Note: the PDK is modified. The flow below ran on IHP SG13G2 with a modified .lib file, in which the cells' delays, pin capacitances and power were randomly rescaled. The results are therefore not those of the original IHP SG13G2. The other PDK files (.lef, .gds, wire RC) are unchanged.

==> config.mk <==
export PLATFORM = ihp-sg13g2
export DESIGN_NAME = fios_pe_stream
export DESIGN_NICKNAME = d
export VERILOG_FILES = /design/src/rtl/fios_pe_stream.sv
export SDC_FILE = /design/constraint.sdc
export NUM_CORES = 2
export LEC_CHECK = 0
export BUFFER_PORTS_ARGS = -buffer_cell sg13g2_buf_2
export CORE_ASPECT_RATIO = 1.25
export CORE_MARGIN = 20
export CORE_UTILIZATION = 60
export DETAILED_ROUTE_END_ITERATION = 16
export GPL_ROUTABILITY_DRIVEN = 0
export GPL_TIMING_DRIVEN = 0
export LIB_FILES = /design/modified/sg13g2_stdcell_typ_1p20V_25C.lib
export PLACE_DENSITY_LB_ADDON = 0.25
export REMOVE_ABC_BUFFERS = 1
export SLEW_MARGIN = 20
export SYNTH_ARGS = -nofsm -noshare
export SYNTH_HDL_FRONTEND = slang
export SYNTH_SLANG_ARGS = --single-unit
export TNS_END_PERCENT = 50
==> constraint.sdc <==
create_clock -name clock_i -period 20.6 [get_ports clock_i]
set_clock_uncertainty 0.2 [all_clocks]
set_input_delay 1.03 -clock clock_i [delete_from_list [all_inputs] [get_ports clock_i]]
set_output_delay 1.03 -clock clock_i [all_outputs]
set_load 0.05 [all_outputs]
==> src/rtl/fios_pe_stream.sv <==
// fios_pe_stream: one FIOS outer iteration for multiplier word x, streaming Y/n/t
// word-serially and emitting t' = (t + x*Y + m*n) / 2^W as S+1 words.
module fios_pe_stream #(
    parameter int unsigned W = 16,
    parameter int unsigned S = 16
) (
    input  logic         clock_i,
    input  logic         reset_i,
    input  logic         start_i,
    input  logic [W-1:0] x_i,
    input  logic [W-1:0] n_prime_0_i,
    input  logic         in_valid_i,
    output logic         in_ready_o,
    input  logic [W-1:0] y_i,
    input  logic [W-1:0] n_i,
    input  logic [W-1:0] t_i,
    output logic         out_valid_o,
    input  logic         out_ready_i,
    output logic [W-1:0] t_o,
    output logic         out_last_o,
    output logic         busy_o,
    output logic         done_o
);
    localparam int unsigned VW = 2*W + 2;
    localparam int unsigned JW = $clog2(S + 1);

    typedef enum logic [2:0] {
        IDLE,
        FIRST,
        RUN,
        TOP,
        FLUSH,
        DONE_WAIT
    } state_t;

    state_t state, state_nxt;

    logic [W-1:0]  x_q, np_q, m_q;
    logic [W:0]    c_q;
    logic [JW-1:0] j_q;

    logic          in_xfer, out_xfer, out_free;
    logic [W-1:0]  u_lo, m_calc, m_use;
    logic [VW-1:0] xy, mn, v, cin;
    logic [W:0]    c_nxt;

    assign out_free = !out_valid_o || out_ready_i;
    assign in_xfer  = in_valid_i && in_ready_o;
    assign out_xfer = out_valid_o && out_ready_i;

    // Beat arithmetic. FIRST derives m from the low word of t0 + x*y0 and
    // starts from a zero carry; TOP only folds the carry into t_S.
    always_comb begin
        xy     = VW'(x_q) * VW'(y_i);
        u_lo   = t_i + xy[W-1:0];
        m_calc = u_lo * np_q;
        m_use  = (state == FIRST) ? m_calc : m_q;
        mn     = VW'(m_use) * VW'(n_i);
        cin    = (state == FIRST) ? '0 : VW'(c_q);
        if (state == TOP) begin
            v = VW'(t_i) + cin;
        end else begin
            v = VW'(t_i) + xy + mn + cin;
        end
        c_nxt = (W+1)'(v >> W);
    end

    always_ff @(posedge clock_i or posedge reset_i) begin
        if (reset_i) begin
            state <= IDLE;
        end else begin
            state <= state_nxt;
        end
    end

    always_comb begin
        state_nxt = state;
        unique case (state)
            IDLE:      if (start_i) state_nxt = FIRST;
            FIRST:     if (in_xfer) state_nxt = RUN;
            RUN:       if (in_xfer && (j_q == JW'(S - 1))) state_nxt = TOP;
            TOP:       if (in_xfer) state_nxt = FLUSH;
            FLUSH:     if (out_free) state_nxt = DONE_WAIT;
            DONE_WAIT: if (out_xfer) state_nxt = IDLE;
            default:   state_nxt = IDLE;
        endcase
    end

    always_comb begin
        busy_o     = (state != IDLE);
        in_ready_o = ((state == FIRST) || (state == RUN) || (state == TOP)) && out_free;
    end

    always_ff @(posedge clock_i or posedge reset_i) begin
        if (reset_i) begin
            x_q         <= '0;
            np_q        <= '0;
            m_q         <= '0;
            c_q         <= '0;
            j_q         <= '0;
            out_valid_o <= 1'b0;
            t_o         <= '0;
            out_last_o  <= 1'b0;
            done_o      <= 1'b0;
        end else begin
            done_o <= (state == DONE_WAIT) && out_xfer;
            if (out_xfer) begin
                out_valid_o <= 1'b0;
                out_last_o  <= 1'b0;
            end
            unique case (state)
                IDLE: begin
                    if (start_i) begin
                        x_q  <= x_i;
                        np_q <= n_prime_0_i;
                        j_q  <= '0;
                    end
                end
                FIRST: begin
                    if (in_xfer) begin
                        m_q <= m_calc;
                        c_q <= c_nxt;
                        j_q <= JW'(1);
                    end
                end
                RUN, TOP: begin
                    if (in_xfer) begin
                        t_o         <= v[W-1:0];
                        c_q         <= c_nxt;
                        out_valid_o <= 1'b1;
                        out_last_o  <= 1'b0;
                        j_q         <= j_q + 1'b1;
                    end
                end
                FLUSH: begin
                    if (out_free) begin
                        t_o         <= c_q[W-1:0];
                        out_valid_o <= 1'b1;
                        out_last_o  <= 1'b1;
                    end
                end
                default: ;
            endcase
        end
    end
endmodule

==> ihp-sg13g2_excerpts/config.mk <==
# From ihp-sg13g2/config.mk (excerpt)
# A value set with ?= is a default, which the design's own settings replace.
export DONT_USE_CELLS += \
sg13g2_lgcp_1 \
sg13g2_sighold \
sg13g2_slgcp_1 \
sg13g2_dfrbp_2
export CORE_MARGIN ?= 17.5
export PLACE_DENSITY ?= 0.65
export MIN_ROUTING_LAYER    ?= Metal2
export MAX_ROUTING_LAYER    ?= Metal5
==> ihp-sg13g2_excerpts/tech.lef <==
# From ihp-sg13g2/lef/sg13g2_tech.lef (excerpt)
LAYER Metal1
  TYPE ROUTING ;
  DIRECTION HORIZONTAL ;
  PITCH 0.42 ;
  WIDTH 0.16 ;
END Metal1
LAYER Metal2
  TYPE ROUTING ;
  DIRECTION VERTICAL ;
  PITCH 0.48 ;
  WIDTH 0.20 ;
END Metal2
LAYER Metal3
  TYPE ROUTING ;
  DIRECTION HORIZONTAL ;
  PITCH 0.42 ;
  WIDTH 0.20 ;
END Metal3
LAYER Metal4
  TYPE ROUTING ;
  DIRECTION VERTICAL ;
  PITCH 0.48 ;
  WIDTH 0.20 ;
END Metal4
LAYER Metal5
  TYPE ROUTING ;
  DIRECTION HORIZONTAL ;
  PITCH 0.42 ;
  WIDTH 0.20 ;
END Metal5
# From ihp-sg13g2/lef/sg13g2_stdcell.lef (excerpt)
SITE CoreSite
  CLASS CORE ;
  SIZE 0.48 BY 3.78 ;
END CoreSite
==> ihp-sg13g2_excerpts/setRC.tcl <==
# From ihp-sg13g2/setRC.tcl (excerpt)
# Resistance in kohm and capacitance in pF, per um of wire. Final timing uses extracted values instead.
set_layer_rc -layer Metal2 -resistance 2.53519E-03 -capacitance 1.69121E-04
set_layer_rc -layer Metal3 -resistance 1.54329E-03 -capacitance 1.82832E-04
set_layer_rc -layer Metal4 -resistance 6.31424E-04 -capacitance 1.66454E-04
set_layer_rc -layer Metal5 -resistance 6.84051E-04 -capacitance 8.57431E-05
set_wire_rc -signal -resistance 2.07259E-03 -capacitance 1.73072E-04
set_wire_rc -clock -resistance 2.48603E-03 -capacitance 1.44812E-04
==> ihp-sg13g2_excerpts/modified/cells.lib <==
/* modified .lib (not the original values) */
/* Excerpt of the modified library that the flow read. It holds, for a selection of cell families,
   the type with the most instances after synthesis. Some cells of the worst setup path after
   synthesis are included. Delay tables are given for some arcs of that path, cut to the rows and
   columns near its slews and loads. Where several tables fit an arc's edges, the slowest sets its
   delay; tables that set no delay on this path are left out. The other tables are samples, cut to
   their first index points. Everything else is left out. */
/* /design/modified/sg13g2_stdcell_typ_1p20V_25C.lib (modified) */
library (sg13g2_stdcell_typ_1p20V_25C) {
  delay_model : table_lookup;
  capacitive_load_unit (1,pf);
  leakage_power_unit : "1pW";
  time_unit : "1ns";
  voltage_unit : "1V";
  nom_voltage : 1.2;
  power_lut_template (POWER_7x7ds1) {
    variable_1 : input_transition_time;
    variable_2 : total_output_net_capacitance;
  }
  lu_table_template (TIMING_DELAY_7x7ds1) {
    variable_1 : input_net_transition;
    variable_2 : total_output_net_capacitance;
  }
  cell (sg13g2_a21o_1) {
    area : 12.7008;
    pin (X) {
      direction : "output";
      function : "((A1*A2)+B1)";
      timing () {
        related_pin : "B1";
        timing_sense : positive_unate;
        timing_type : combinational;
        when : "(A1 * !A2)";
        cell_rise (TIMING_DELAY_7x7ds1) {
          index_1 ("0.174, 0.3294");
          index_2 ("0.001, 0.0234, 0.039");
          values ( \
            "0.122266, 0.201572, 0.250642", \
            "0.155774, 0.240453, 0.289454" \
          );
        }
      }
    }
    pin (A1) {
      direction : "input";
      capacitance : 0.00385896;
    }
    pin (A2) {
      direction : "input";
      capacitance : 0.00398642;
    }
    pin (B1) {
      direction : "input";
      capacitance : 0.00373691;
    }
  }
  cell (sg13g2_a21oi_1) {
    area : 9.072;
    cell_leakage_power : 75.5548;
    pin (Y) {
      direction : "output";
      function : "!((A1*A2)+B1)";
    }
    pin (A1) {
      direction : "input";
      capacitance : 0.00427977;
    }
    pin (A2) {
      direction : "input";
      capacitance : 0.00433028;
    }
    pin (B1) {
      direction : "input";
      capacitance : 0.00408717;
    }
  }
  cell (sg13g2_a21oi_2) {
    area : 14.5152;
    pin (Y) {
      direction : "output";
      function : "!((A1*A2)+B1)";
      timing () {
        related_pin : "B1";
        timing_sense : negative_unate;
        timing_type : combinational;
        when : "(A1 * !A2)";
        cell_fall (TIMING_DELAY_7x7ds1) {
          index_1 ("0.0186, 0.0966");
          index_2 ("0.001, 0.0468");
          values ( \
            "0.0226459, 0.0835181", \
            "0.0445925, 0.135586" \
          );
        }
      }
    }
    pin (A1) {
      direction : "input";
      capacitance : 0.00825452;
    }
    pin (A2) {
      direction : "input";
      capacitance : 0.008634;
    }
    pin (B1) {
      direction : "input";
      capacitance : 0.00800896;
    }
  }
  cell (sg13g2_and2_1) {
    area : 9.072;
    cell_leakage_power : 132.106;
    pin (X) {
      direction : "output";
      function : "(A*B)";
      timing () {
        related_pin : "A";
        timing_sense : positive_unate;
        timing_type : combinational;
        cell_rise (TIMING_DELAY_7x7ds1) {
          index_1 ("0.0186, 0.0966, 0.174");
          index_2 ("0.001, 0.0234, 0.039");
          values ( \
            "0.0676235, 0.137784, 0.182361", \
            "0.100457, 0.17161, 0.216109", \
            "0.122003, 0.193999, 0.238729" \
          );
        }
      }
    }
    pin (A) {
      direction : "input";
      capacitance : 0.00254256;
    }
    pin (B) {
      direction : "input";
      capacitance : 0.00253612;
    }
  }
  cell (sg13g2_buf_1) {
    area : 7.2576;
    cell_leakage_power : 105.904;
    pin (X) {
      direction : "output";
      function : "A";
    }
    pin (A) {
      direction : "input";
      capacitance : 0.00301031;
    }
  }
  cell (sg13g2_buf_8) {
    area : 23.5872;
    pin (X) {
      direction : "output";
      function : "A";
      timing () {
        related_pin : "A";
        timing_sense : positive_unate;
        timing_type : combinational;
        cell_rise (TIMING_DELAY_7x7ds1) {
          index_1 ("0.0966, 0.174");
          index_2 ("0.001, 0.1872");
          values ( \
            "0.109604, 0.196203", \
            "0.138383, 0.22728" \
          );
        }
      }
    }
    pin (A) {
      direction : "input";
      capacitance : 0.0113925;
    }
  }
  cell (sg13g2_dfrbpq_1) {
    area : 48.9888;
    cell_leakage_power : 326.73;
    pin (Q) {
      direction : "output";
      function : "IQ";
      timing () {
        related_pin : "CLK";
        timing_sense : non_unate;
        timing_type : rising_edge;
        cell_rise (TIMING_DELAY_7x7ds1) {
          index_1 ("0.0186, 0.0966");
          index_2 ("0.001, 0.0234, 0.039");
          values ( \
            "0.212584, 0.301316, 0.360226", \
            "0.263681, 0.353195, 0.412262" \
          );
        }
      }
    }
    pin (CLK) {
      direction : "input";
      capacitance : 0.00293586;
    }
    pin (D) {
      direction : "input";
      capacitance : 0.0015048;
    }
    pin (RESET_B) {
      direction : "input";
      capacitance : 0.00539186;
    }
    ff (IQ,IQN) {
      clear : "RESET_B'";
      clocked_on : "CLK";
      next_state : "D";
    }
  }
  cell (sg13g2_inv_1) {
    area : 5.4432;
    cell_leakage_power : 55.4428;
    pin (Y) {
      direction : "output";
      function : "!(A)";
      timing () {
        related_pin : "A";
        timing_sense : negative_unate;
        timing_type : combinational;
        cell_rise (TIMING_DELAY_7x7ds1) {
          index_1 ("0.0186, 0.0966");
          index_2 ("0.001, 0.0234, 0.039");
          values ( \
            "0.0191252, 0.0789541, 0.119167", \
            "0.0370451, 0.118462, 0.160278" \
          );
        }
      }
    }
    pin (A) {
      direction : "input";
      capacitance : 0.00335492;
    }
  }
  cell (sg13g2_mux2_1) {
    area : 18.144;
    cell_leakage_power : 298.07;
    pin (X) {
      direction : "output";
      function : "(!S*A0)+(S*A1)";
      timing () {
        related_pin : "A0";
        timing_sense : positive_unate;
        timing_type : combinational;
        cell_rise (TIMING_DELAY_7x7ds1) {
          index_1 ("0.0186, 0.0966, 0.174");
          index_2 ("0.001, 0.0234");
          values ( \
            "0.0629876, 0.119291", \
            "0.0913016, 0.14787", \
            "0.110569, 0.16785" \
          );
        }
      }
    }
    pin (A0) {
      direction : "input";
      capacitance : 0.00339227;
    }
    pin (A1) {
      direction : "input";
      capacitance : 0.00351922;
    }
    pin (S) {
      direction : "input";
      capacitance : 0.00616138;
    }
  }
  cell (sg13g2_nand2_1) {
    area : 7.2576;
    cell_leakage_power : 49.5598;
    pin (Y) {
      direction : "output";
      function : "!(A*B)";
      internal_power () {
        related_pin : "B";
        rise_power (POWER_7x7ds1) {
          index_1 ("0.0186, 0.0966");
          index_2 ("0.001, 0.0234, 0.039");
          values ( \
            "0.00205242, 0.00220766, 0.00218169", \
            "0.00189191, 0.00206443, 0.00206989" \
          );
        }
      }
    }
    pin (A) {
      direction : "input";
      capacitance : 0.00294365;
    }
    pin (B) {
      direction : "input";
      capacitance : 0.00303768;
    }
  }
  cell (sg13g2_nand4_1) {
    area : 10.8864;
    pin (Y) {
      direction : "output";
      function : "!(A*B*C*D)";
      timing () {
        related_pin : "D";
        timing_sense : negative_unate;
        timing_type : combinational;
        cell_rise (TIMING_DELAY_7x7ds1) {
          index_1 ("0.0966, 0.174, 0.3294");
          index_2 ("0.001, 0.0234, 0.039");
          values ( \
            "0.0831216, 0.177067, 0.23193", \
            "0.107694, 0.221899, 0.281552", \
            "0.141043, 0.293341, 0.366271" \
          );
        }
      }
    }
    pin (A) {
      direction : "input";
      capacitance : 0.00292845;
    }
    pin (B) {
      direction : "input";
      capacitance : 0.00307055;
    }
    pin (C) {
      direction : "input";
      capacitance : 0.00308965;
    }
    pin (D) {
      direction : "input";
      capacitance : 0.00305933;
    }
  }
  cell (sg13g2_nor2_1) {
    area : 7.2576;
    cell_leakage_power : 66.3388;
    pin (Y) {
      direction : "output";
      function : "!(A+B)";
    }
    pin (A) {
      direction : "input";
      capacitance : 0.00301027;
    }
    pin (B) {
      direction : "input";
      capacitance : 0.00288987;
    }
  }
  cell (sg13g2_nor2b_2) {
    area : 12.7008;
    pin (Y) {
      direction : "output";
      function : "!(A+!B_N)";
      timing () {
        related_pin : "B_N";
        timing_sense : positive_unate;
        timing_type : combinational;
        cell_rise (TIMING_DELAY_7x7ds1) {
          index_1 ("0.0966, 0.174, 0.3294");
          index_2 ("0.001, 0.0468, 0.078");
          values ( \
            "0.163218, 0.352978, 0.479094", \
            "0.198562, 0.389432, 0.5155", \
            "0.250454, 0.443563, 0.569684" \
          );
        }
      }
    }
    pin (A) {
      direction : "input";
      capacitance : 0.00561493;
    }
    pin (B_N) {
      direction : "input";
      capacitance : 0.00265367;
    }
  }
  cell (sg13g2_o21ai_1) {
    area : 9.072;
    cell_leakage_power : 116.509;
    pin (Y) {
      direction : "output";
      function : "!((A1+A2)*B1)";
      timing () {
        related_pin : "A1";
        timing_sense : negative_unate;
        timing_type : combinational;
        cell_rise (TIMING_DELAY_7x7ds1) {
          index_1 ("0.0186, 0.0966");
          index_2 ("0.001, 0.0234");
          values ( \
            "0.0995938, 0.333204", \
            "0.142069, 0.381488" \
          );
        }
      }
      internal_power () {
        related_pin : "B1";
        rise_power (POWER_7x7ds1) {
          index_1 ("0.0186, 0.0966");
          index_2 ("0.001, 0.0234, 0.039");
          values ( \
            "0.00132913, 0.00173218, 0.0017262", \
            "0.00120876, 0.00154695, 0.00157753" \
          );
        }
      }
    }
    pin (A1) {
      direction : "input";
      capacitance : 0.00475389;
    }
    pin (A2) {
      direction : "input";
      capacitance : 0.00471025;
    }
    pin (B1) {
      direction : "input";
      capacitance : 0.00452558;
    }
  }
  cell (sg13g2_or2_1) {
    area : 9.072;
    cell_leakage_power : 78.1286;
    pin (X) {
      direction : "output";
      function : "(A+B)";
      timing () {
        related_pin : "A";
        timing_sense : positive_unate;
        timing_type : combinational;
        cell_rise (TIMING_DELAY_7x7ds1) {
          index_1 ("0.0186, 0.0966, 0.174");
          index_2 ("0.001, 0.0234, 0.039");
          values ( \
            "0.0462207, 0.10032, 0.135935", \
            "0.0766949, 0.131223, 0.166881", \
            "0.0963475, 0.151588, 0.187213" \
          );
        }
      }
    }
    pin (A) {
      direction : "input";
      capacitance : 0.00311063;
    }
    pin (B) {
      direction : "input";
      capacitance : 0.00289437;
    }
  }
  cell (sg13g2_xnor2_1) {
    area : 14.5152;
    cell_leakage_power : 179.186;
    pin (Y) {
      direction : "output";
      function : "!(A^B)";
      timing () {
        related_pin : "B";
        timing_sense : non_unate;
        timing_type : combinational;
        cell_fall (TIMING_DELAY_7x7ds1) {
          index_1 ("0.174, 0.3294, 0.6408");
          index_2 ("0.001, 0.0234, 0.039");
          values ( \
            "0.107487, 0.26404, 0.351627", \
            "0.133776, 0.330277, 0.428568", \
            "0.164594, 0.432974, 0.554139" \
          );
        }
      }
      internal_power () {
        related_pin : "B";
        rise_power (POWER_7x7ds1) {
          index_1 ("0.0186, 0.0966, 0.174");
          index_2 ("0.001, 0.0234, 0.039");
          values ( \
            "0.0058069, 0.00578277, 0.00565102", \
            "0.00556075, 0.00567584, 0.00564787", \
            "0.00556483, 0.00568601, 0.00564587" \
          );
        }
      }
    }
    pin (A) {
      direction : "input";
      capacitance : 0.0053407;
    }
    pin (B) {
      direction : "input";
      capacitance : 0.00483389;
    }
  }
}
The following results are with the modified .lib, not the original.
# Yosys cells after proc, flatten, opt, wreduce, memory -nomap -nowiden
# Cells that the tools add are included.
[op_classes]
add_sub_neg = 6
n_mul = 3
n_eq_ne = 13
n_mux = 25
reduce_logical = 21
[ops]
columns = ["op", "count"]
rows = [
  ["multiplier 16 x 16 -> 32 bit", 2],
  ["two-way mux 16 bit", 3],
  ["adder 16 x 32 -> 33 bit", 1],
  ["adder 33 x 17 -> 33 bit", 1],
  ["adder 33 x 32 -> 33 bit", 1],
  ["two-way mux 33 bit", 1],
  ["one-hot mux 16 bit (2 select lines)", 1],
  ["adder 16 x 17 -> 18 bit", 1],
  ["two-way mux 3 bit", 6],
  ["one-hot mux 3 bit (6 select lines)", 1],
  ["two-way mux 17 bit", 1],
  ["adder 16 bit", 1],
  ["multiplier 16 x 16 -> 16 bit", 1],
  ["two-way mux 5 bit", 3],
  ["one-hot mux 5 bit (3 select lines)", 1],
  ["inequality test 2 bit, second input constant", 7],
  ["== test 3 x 2 -> 1 bit, second input constant", 2],
  ["== test 3 bit, second input constant", 2],
  ["two-way mux 1 bit", 6],
  ["AND reduction 2 bit", 3],
  ["AND reduction 6 bit", 1],
  ["nonzero test 3 bit", 2],
  ["adder 5 x 1 -> 5 bit, second input constant", 1],
  ["== test 5 x 4 -> 1 bit, second input constant", 1],
  ["11 further kinds", 18],
]
[word_totals]
reg_bits = 92
inputBits = 85
out_inout_bits = 21

# Depth between registers and ports, before layout
[logic_depth]
word_depth = 10
depth_mapped = 81

# Worst setup path after synthesis
# OpenSTA, ideal clock, no wires.
[synth_timing]
path_type = "input-to-reg"
startpoint = "in y_i[4]"
endpoint = "reg c_q[16]"
setup_time_ns = 0.188
arrival_ns = 13.054
required_time_ns = 20.212
setup_slack_ns = 7.158
path_stages = 68
cell_sequence = "buf_8 nand2_2 xor2_1 xor2_1 buf_4 xnor2_1 xnor2_1 a221oi_1 xnor2_1 xnor2_1 xnor2_1 xnor2_1 buf_4 xor2_1 buf_4 o21ai_1 a221oi_1 buf_1 [... 32 more ...] o21ai_1 a21oi_1 o21ai_1 buf_4 a22oi_1 o21ai_1 nor2b_2 buf_8 o21ai_1 a21o_1 a221oi_1 a21o_1 a21o_1 nand4_1 nand4_1 nor2b_2 a21oi_2 o21ai_1"
[synth_via]
elab_chain_len = 8
elab_cells_between_ends = 9
classes_between = "add/sub: 4; mul: 3; mux: 2"
[synth_rtl]
columns = ["element", "line_no", "rtl"]
rows = [
  ["start, declared", "14", "input logic [W-1:0] y_i,"],
  ["multiplier 16 x 16 -> 32 bit (*)", "54", "xy = VW'(x_q) * VW'(y_i);"],
  ["adder 16 bit", "55", "u_lo = t_i + xy[W-1:0];"],
  ["multiplier 16 x 16 -> 16 bit", "56", "m_calc = u_lo * np_q;"],
  ["two-way mux 16 bit", "57", "m_use = (state == FIRST) ? m_calc : m_q;"],
  ["multiplier 16 x 16 -> 32 bit", "58", "mn = VW'(m_use) * VW'(n_i);"],
  ["adder 33 x 32 -> 33 bit (*)", "63", "v = VW'(t_i) + xy + mn + cin;"],
  ["adder 33 x 17 -> 33 bit (*)", "63", ""],
  ["two-way mux 33 bit (*)", "60", "if (state == TOP) begin"],
  ["end signal, assigned", "122", "c_q <= c_nxt;"],
  ["end signal, assigned", "129", "c_q <= c_nxt;"],
  ["end, declared", "39", "logic [W:0] c_q;"],
]
# Every way passes the cells marked *; elsewhere a longest branch is shown, timed or not.
# A chain may end at the register's enable or synchronous reset.

# Final worst setup path
[layout_timing]
startpoint = "in y_i[5]"
endpoint = "reg c_q[15]"
# Same word-level chain as after synthesis.

# Cells and area after synthesis, for the excerpt's cell types
[synth_cells_by_type]
columns = ["lib_cell", "count", "area_um2"]
rows = [
  ["nand2_1", 1053, 7642.3],
  ["xnor2_1", 957, 13891.0],
  ["o21ai_1", 600, 5443.2],
  ["nor2_1", 528, 3832.0],
  ["a21oi_1", 456, 4136.8],
  ["buf_1", 456, 3309.5],
  ["inv_1", 229, 1246.5],
  ["and2_1", 218, 1977.7],
  ["or2_1", 141, 1279.2],
  ["a21o_1", 136, 1727.3],
  ["mux2_1", 115, 2086.6],
  ["dfrbpq_1", 92, 4507.0],
  ["nand4_1", 71, 772.9],
  ["buf_8", 14, 330.2],
  ["a21oi_2", 13, 188.7],
  ["nor2b_2", 2, 25.4],
  ["other types (23)", 1397, 16103.9],
  ["total", 6478, 68500.1],
]

# Cell delays on the worst setup path before layout
# OpenSTA, ideal clock, no wires.
[synth_launch]
path_type = "input-to-reg"
input_arrival_ns = 1.0300
[synth_path_arcs]
columns = ["lib_cell", "pins", "edge_in_out", "in_slew_ns", "fanout", "load_cap_pF", "arc_delay_ns", "t_out_ns"]
rows = [
  ["buf_8", "A->X", "fall->fall", 0.0000, 6, 0.0219, 0.0720, 1.1020],
  ["nand2_2", "B->Y", "fall->rise", 0.0271, 3, 0.0105, 0.0508, 1.1528],
  ["xor2_1", "B->X", "rise->rise", 0.0443, 2, 0.0098, 0.1754, 1.3282],
  ["xor2_1", "B->X", "rise->rise", 0.1423, 1, 0.0051, 0.1843, 1.5125],
  ["buf_4", "A->X", "rise->rise", 0.1001, 6, 0.0224, 0.1540, 1.6666],
  ["xnor2_1", "A->Y", "rise->rise", 0.0496, 4, 0.0196, 0.2279, 1.8944],
  ["xnor2_1", "B->Y", "rise->fall", 0.2615, 3, 0.0164, 0.2454, 2.1399],
  ["a221oi_1", "B2->Y", "fall->rise", 0.1689, 4, 0.0181, 0.3545, 2.4944],
  ["xnor2_1", "B->Y", "rise->rise", 0.3342, 3, 0.0149, 0.3075, 2.8020],
  ["xnor2_1", "B->Y", "rise->rise", 0.2565, 3, 0.0130, 0.2582, 3.0602],
  ["xnor2_1", "A->Y", "rise->rise", 0.2187, 3, 0.0133, 0.2463, 3.3065],
  ["xnor2_1", "B->Y", "rise->rise", 0.2007, 1, 0.0051, 0.1802, 3.4867],
  ["[... 44 more ...]", "n/a", "n/a", "n/a", "n/a", "n/a", "n/a", "n/a"],
  ["nor2b_2", "B_N->Y", "rise->rise", 0.2241, 1, 0.0116, 0.2596, 11.5388],
  ["buf_8", "A->X", "rise->rise", 0.1050, 5, 0.0224, 0.1227, 11.6616],
  ["o21ai_1", "A1->Y", "rise->fall", 0.0335, 1, 0.0039, 0.0955, 11.7570],
  ["a21o_1", "A2->X", "fall->fall", 0.0749, 1, 0.0042, 0.1495, 11.9066],
  ["a221oi_1", "B1->Y", "fall->rise", 0.0354, 2, 0.0120, 0.2265, 12.1331],
  ["a21o_1", "B1->X", "rise->rise", 0.2469, 2, 0.0090, 0.1673, 12.3004],
  ["a21o_1", "A2->X", "rise->rise", 0.0636, 2, 0.0063, 0.1364, 12.4368],
  ["nand4_1", "B->Y", "rise->fall", 0.0505, 1, 0.0029, 0.1198, 12.5566],
  ["nand4_1", "D->Y", "fall->rise", 0.1272, 3, 0.0104, 0.1356, 12.6921],
  ["nor2b_2", "B_N->Y", "rise->rise", 0.1041, 1, 0.0082, 0.1965, 12.8887],
  ["a21oi_2", "B1->Y", "rise->fall", 0.0776, 1, 0.0046, 0.0459, 12.9345],
  ["o21ai_1", "A1->Y", "fall->rise", 0.0452, 1, 0.0015, 0.1192, 13.0538],
]
[synth_path_end]
arrival_ns = 13.0538
required_time_ns = 20.2119
setup_slack_ns = 7.1581

The following results are with the modified .lib, not the original.
==> results.sh <==
export IMPL_crit_top_cell="xnor2_1"
export IMPL_n_fill_cell=6705
export IMPL_ys_types=39
export IMPL_final_cell_mix="nand2_1, xnor2_1, o21ai_1"
export IMPL_synth_top_cell_by_area="xnor2_1"
export IMPL_metal2_usage_pct=36.5
export IMPL_fin_crit_ns=19.20
export IMPL_post_route_period_util_pct=93.2
export IMPL_path_class="input pin to flop"
export IMPL_rows=99
export IMPL_postRouteAntennaNets=0
export IMPL_drv_slew=0
export IMPL_drc=0
export IMPL_syn_inst=6478
export IMPL_drtPass1Iterations=7
export IMPL_syn2layout_area_growth_pct=-0.458
export IMPL_grtUsagemetal4_pct=1.98
export IMPL_cts_root_buf="buf_16"
export IMPL_synth_xor_area_share_pct=27.3
export IMPL_cts_buffers=17
export IMPL_ys_seq_area_share_pct=6.58
export IMPL_crit_arrival_ns=19.12
export IMPL_numPortBuffers=105
export IMPL_min_path_type="flop to flop"
export IMPL_fmax_mhz=52.1
export IMPL_dieArea_mm2=0.143
export IMPL_busiest_layer="Metal2"
export IMPL_ios=106
export IMPL_taps=0
export IMPL_fin_nets=6497
export IMPL_antenna_cells=0
export IMPL_initial_core_util_pct=60.6
export IMPL_post_drt_wl_per_cell_um=26.3
export IMPL_cp_slowest_stage_delay_ns=0.75
export IMPL_crit_slowest_cell="o21ai_1"
export IMPL_yosys_area_share_simple_pct=33.6
export IMPL_rsz0062_at_grt="false"
export IMPL_synth_compound_area_share_pct=20.4
export IMPL_grt_use_total_pct=14.7
export IMPL_worstSkewPairLatency_ns=0.34
export IMPL_timing_slew_headroom_pct=60.8
export IMPL_synth_mux_area_share_pct=3.05
export IMPL_cts_setup_buffers=0
export IMPL_totalNegativeSetupSlack_ns=0
export IMPL_ys_seq_elements=92
export IMPL_post_dp_hpwl_um=143000
export IMPL_overflow=0
export IMPL_synth_top_area_share_pct=20.3
export IMPL_vias=42400
export IMPL_violations="fanout limit"
export IMPL_syn_area_mm2=0.0685
export IMPL_maxCapViolCount=0
export IMPL_clock_sinks=92
export IMPL_worst_pin_slew_ns=0.983
export IMPL_synth_area_leaders="xnor2_1, nand2_1, o21ai_1, xor2_1, dfrbpq_1"
export IMPL_drive_gt1_share_pct=2.65
export IMPL_first_global_vias=37800
export IMPL_final_common_cell="nand2_1"
export IMPL_synth_comb_area_leader="simple AND/OR/NAND/NOR gates"
export IMPL_worstPathRequired_ns=20.52
export IMPL_drt_iter0_markers=3284
export IMPL_hold_viol_final=0
export IMPL_cts_buffer_depth=2
export IMPL_start_kind="input pin"
export IMPL_grt_util_metal3_pct=21.9
export IMPL_routed_via_density=6.61
export IMPL_htreeDepth=4
export IMPL_cp_max_fo=8
export IMPL_synth_area_per_cell_um2=10.6
export IMPL_antenna_found_initial=2
export IMPL_fp_dieW_um=342
export IMPL_yosysWarnings=1
export IMPL_outcome="finished, violations left"
export IMPL_drv_fanout=1
export IMPL_ys_flop_type="dfrbpq_1"
export IMPL_core_area_mm2=0.113
export IMPL_grt_pass1_wl_um=252000
export IMPL_cts_tree="done"
export IMPL_grt_max_degree=17
export IMPL_wirelength_um=168000
export IMPL_clk_pin_slew_ns=0.04
export IMPL_fp_dieH_um=418
export IMPL_end_kind="flop"
export IMPL_setup_viol=0
layout make-up:
type / count / area (um^2) / share of cell area [%]
Timing Repair Buffer: 510 / 3890 / 5.71
Clock buffer: 21 / 800 / 1.17
Inverter: 230 / 1250 / 1.84
Sequential cell: 92 / 4510 / 6.61
Multi-Input combinational cell: 5561 / 57700 / 84.7
final timing paths:
check,start,endpoint,slack (ns),cells after the start
setup reg to reg,x_q[2],c_q[15],1.91,65
min in group asynchronous,reset_i,x_q[7],1.50,4
hold / removal,m_q[4],m_q[4],0.18,1
setup / recovery,y_i[5],c_q[15],1.40,66
hold reg to reg,m_q[4],m_q[4],0.18,1
max in group asynchronous,reset_i,t_o[0],17.52,7
cell usage after synthesis, types with 122 or more instances:
master and instances:
xnor2_1 957, nand2b_1 131, nand3_1 176, or2_1 141, nor2b_1 122, o21ai_1 600, and2_1 218, inv_1 229
a21oi_1 456, xor2_1 332, nor2_1 528, nand2_1 1053, buf_1 456, a21o_1 136
routing by layer:
metal,share of wire [%],up-vias,wire [um]
Metal5,0.21,-,350
Metal3,41,2115,68700
Metal1,-,21200,-
Metal2,48,19100,80300
Metal4,11,49,19200
timing repair:
item / CTS / global route
setup endpoints to repair: 0 / 1
hold buffers: 0 / 0
gates resized for setup: 0 / 0
state kept, by name (all words and copies together), names as in the netlist:
register,count
done_o,1
c_q,17
m_q,16
j_q,5
t_o,16
state,3
x_q,16
np_q,16
out_last_o,1
out_valid_o,1
worst max-delay path: cells and delay by family:
kind / cells / cell delay [ns]
buf+inv: 7 / 1.79
mux: 1 / 0.15
xor+xnor: 24 / 7.35
simple gates: 13 / 2.59
compound gates: 21 / 6.21
cells by family after synthesis:
kind of cell / Yosys count
AND/OR/NAND/NOR: 2754
AO/OA/AOI/OAI: 1403
XOR/XNOR: 1289
buffers and inverters: 825
multiplexers: 115
flip-flops: 92
through the flow:
| step | util [%] | hold WS, ns | std cells | cell area [um^2] | worst slack (ns) |
|---|---|---|---|---|---|
| CTS | 60.4 | 0.182 | 6414 | 68200 | 1.84 |
| floorplan | - | 0.154 | 5883 | 63500 | 4.65 |
| global placement | 57.0 | 0.166 | 5988 | 64500 | 0.0150 |
| detailed placement | 59.6 | 0.166 | 6393 | 67400 | 1.51 |
| global route | 60.4 | 0.196 | 6414 | 68200 | 0.0262 |
| finish | 60.4 | 0.183 | 6414 | 68200 | 1.40 |
Power is not shown: default switching activity piles up to over one toggle a cycle in this logic, so the estimate is an artifact.
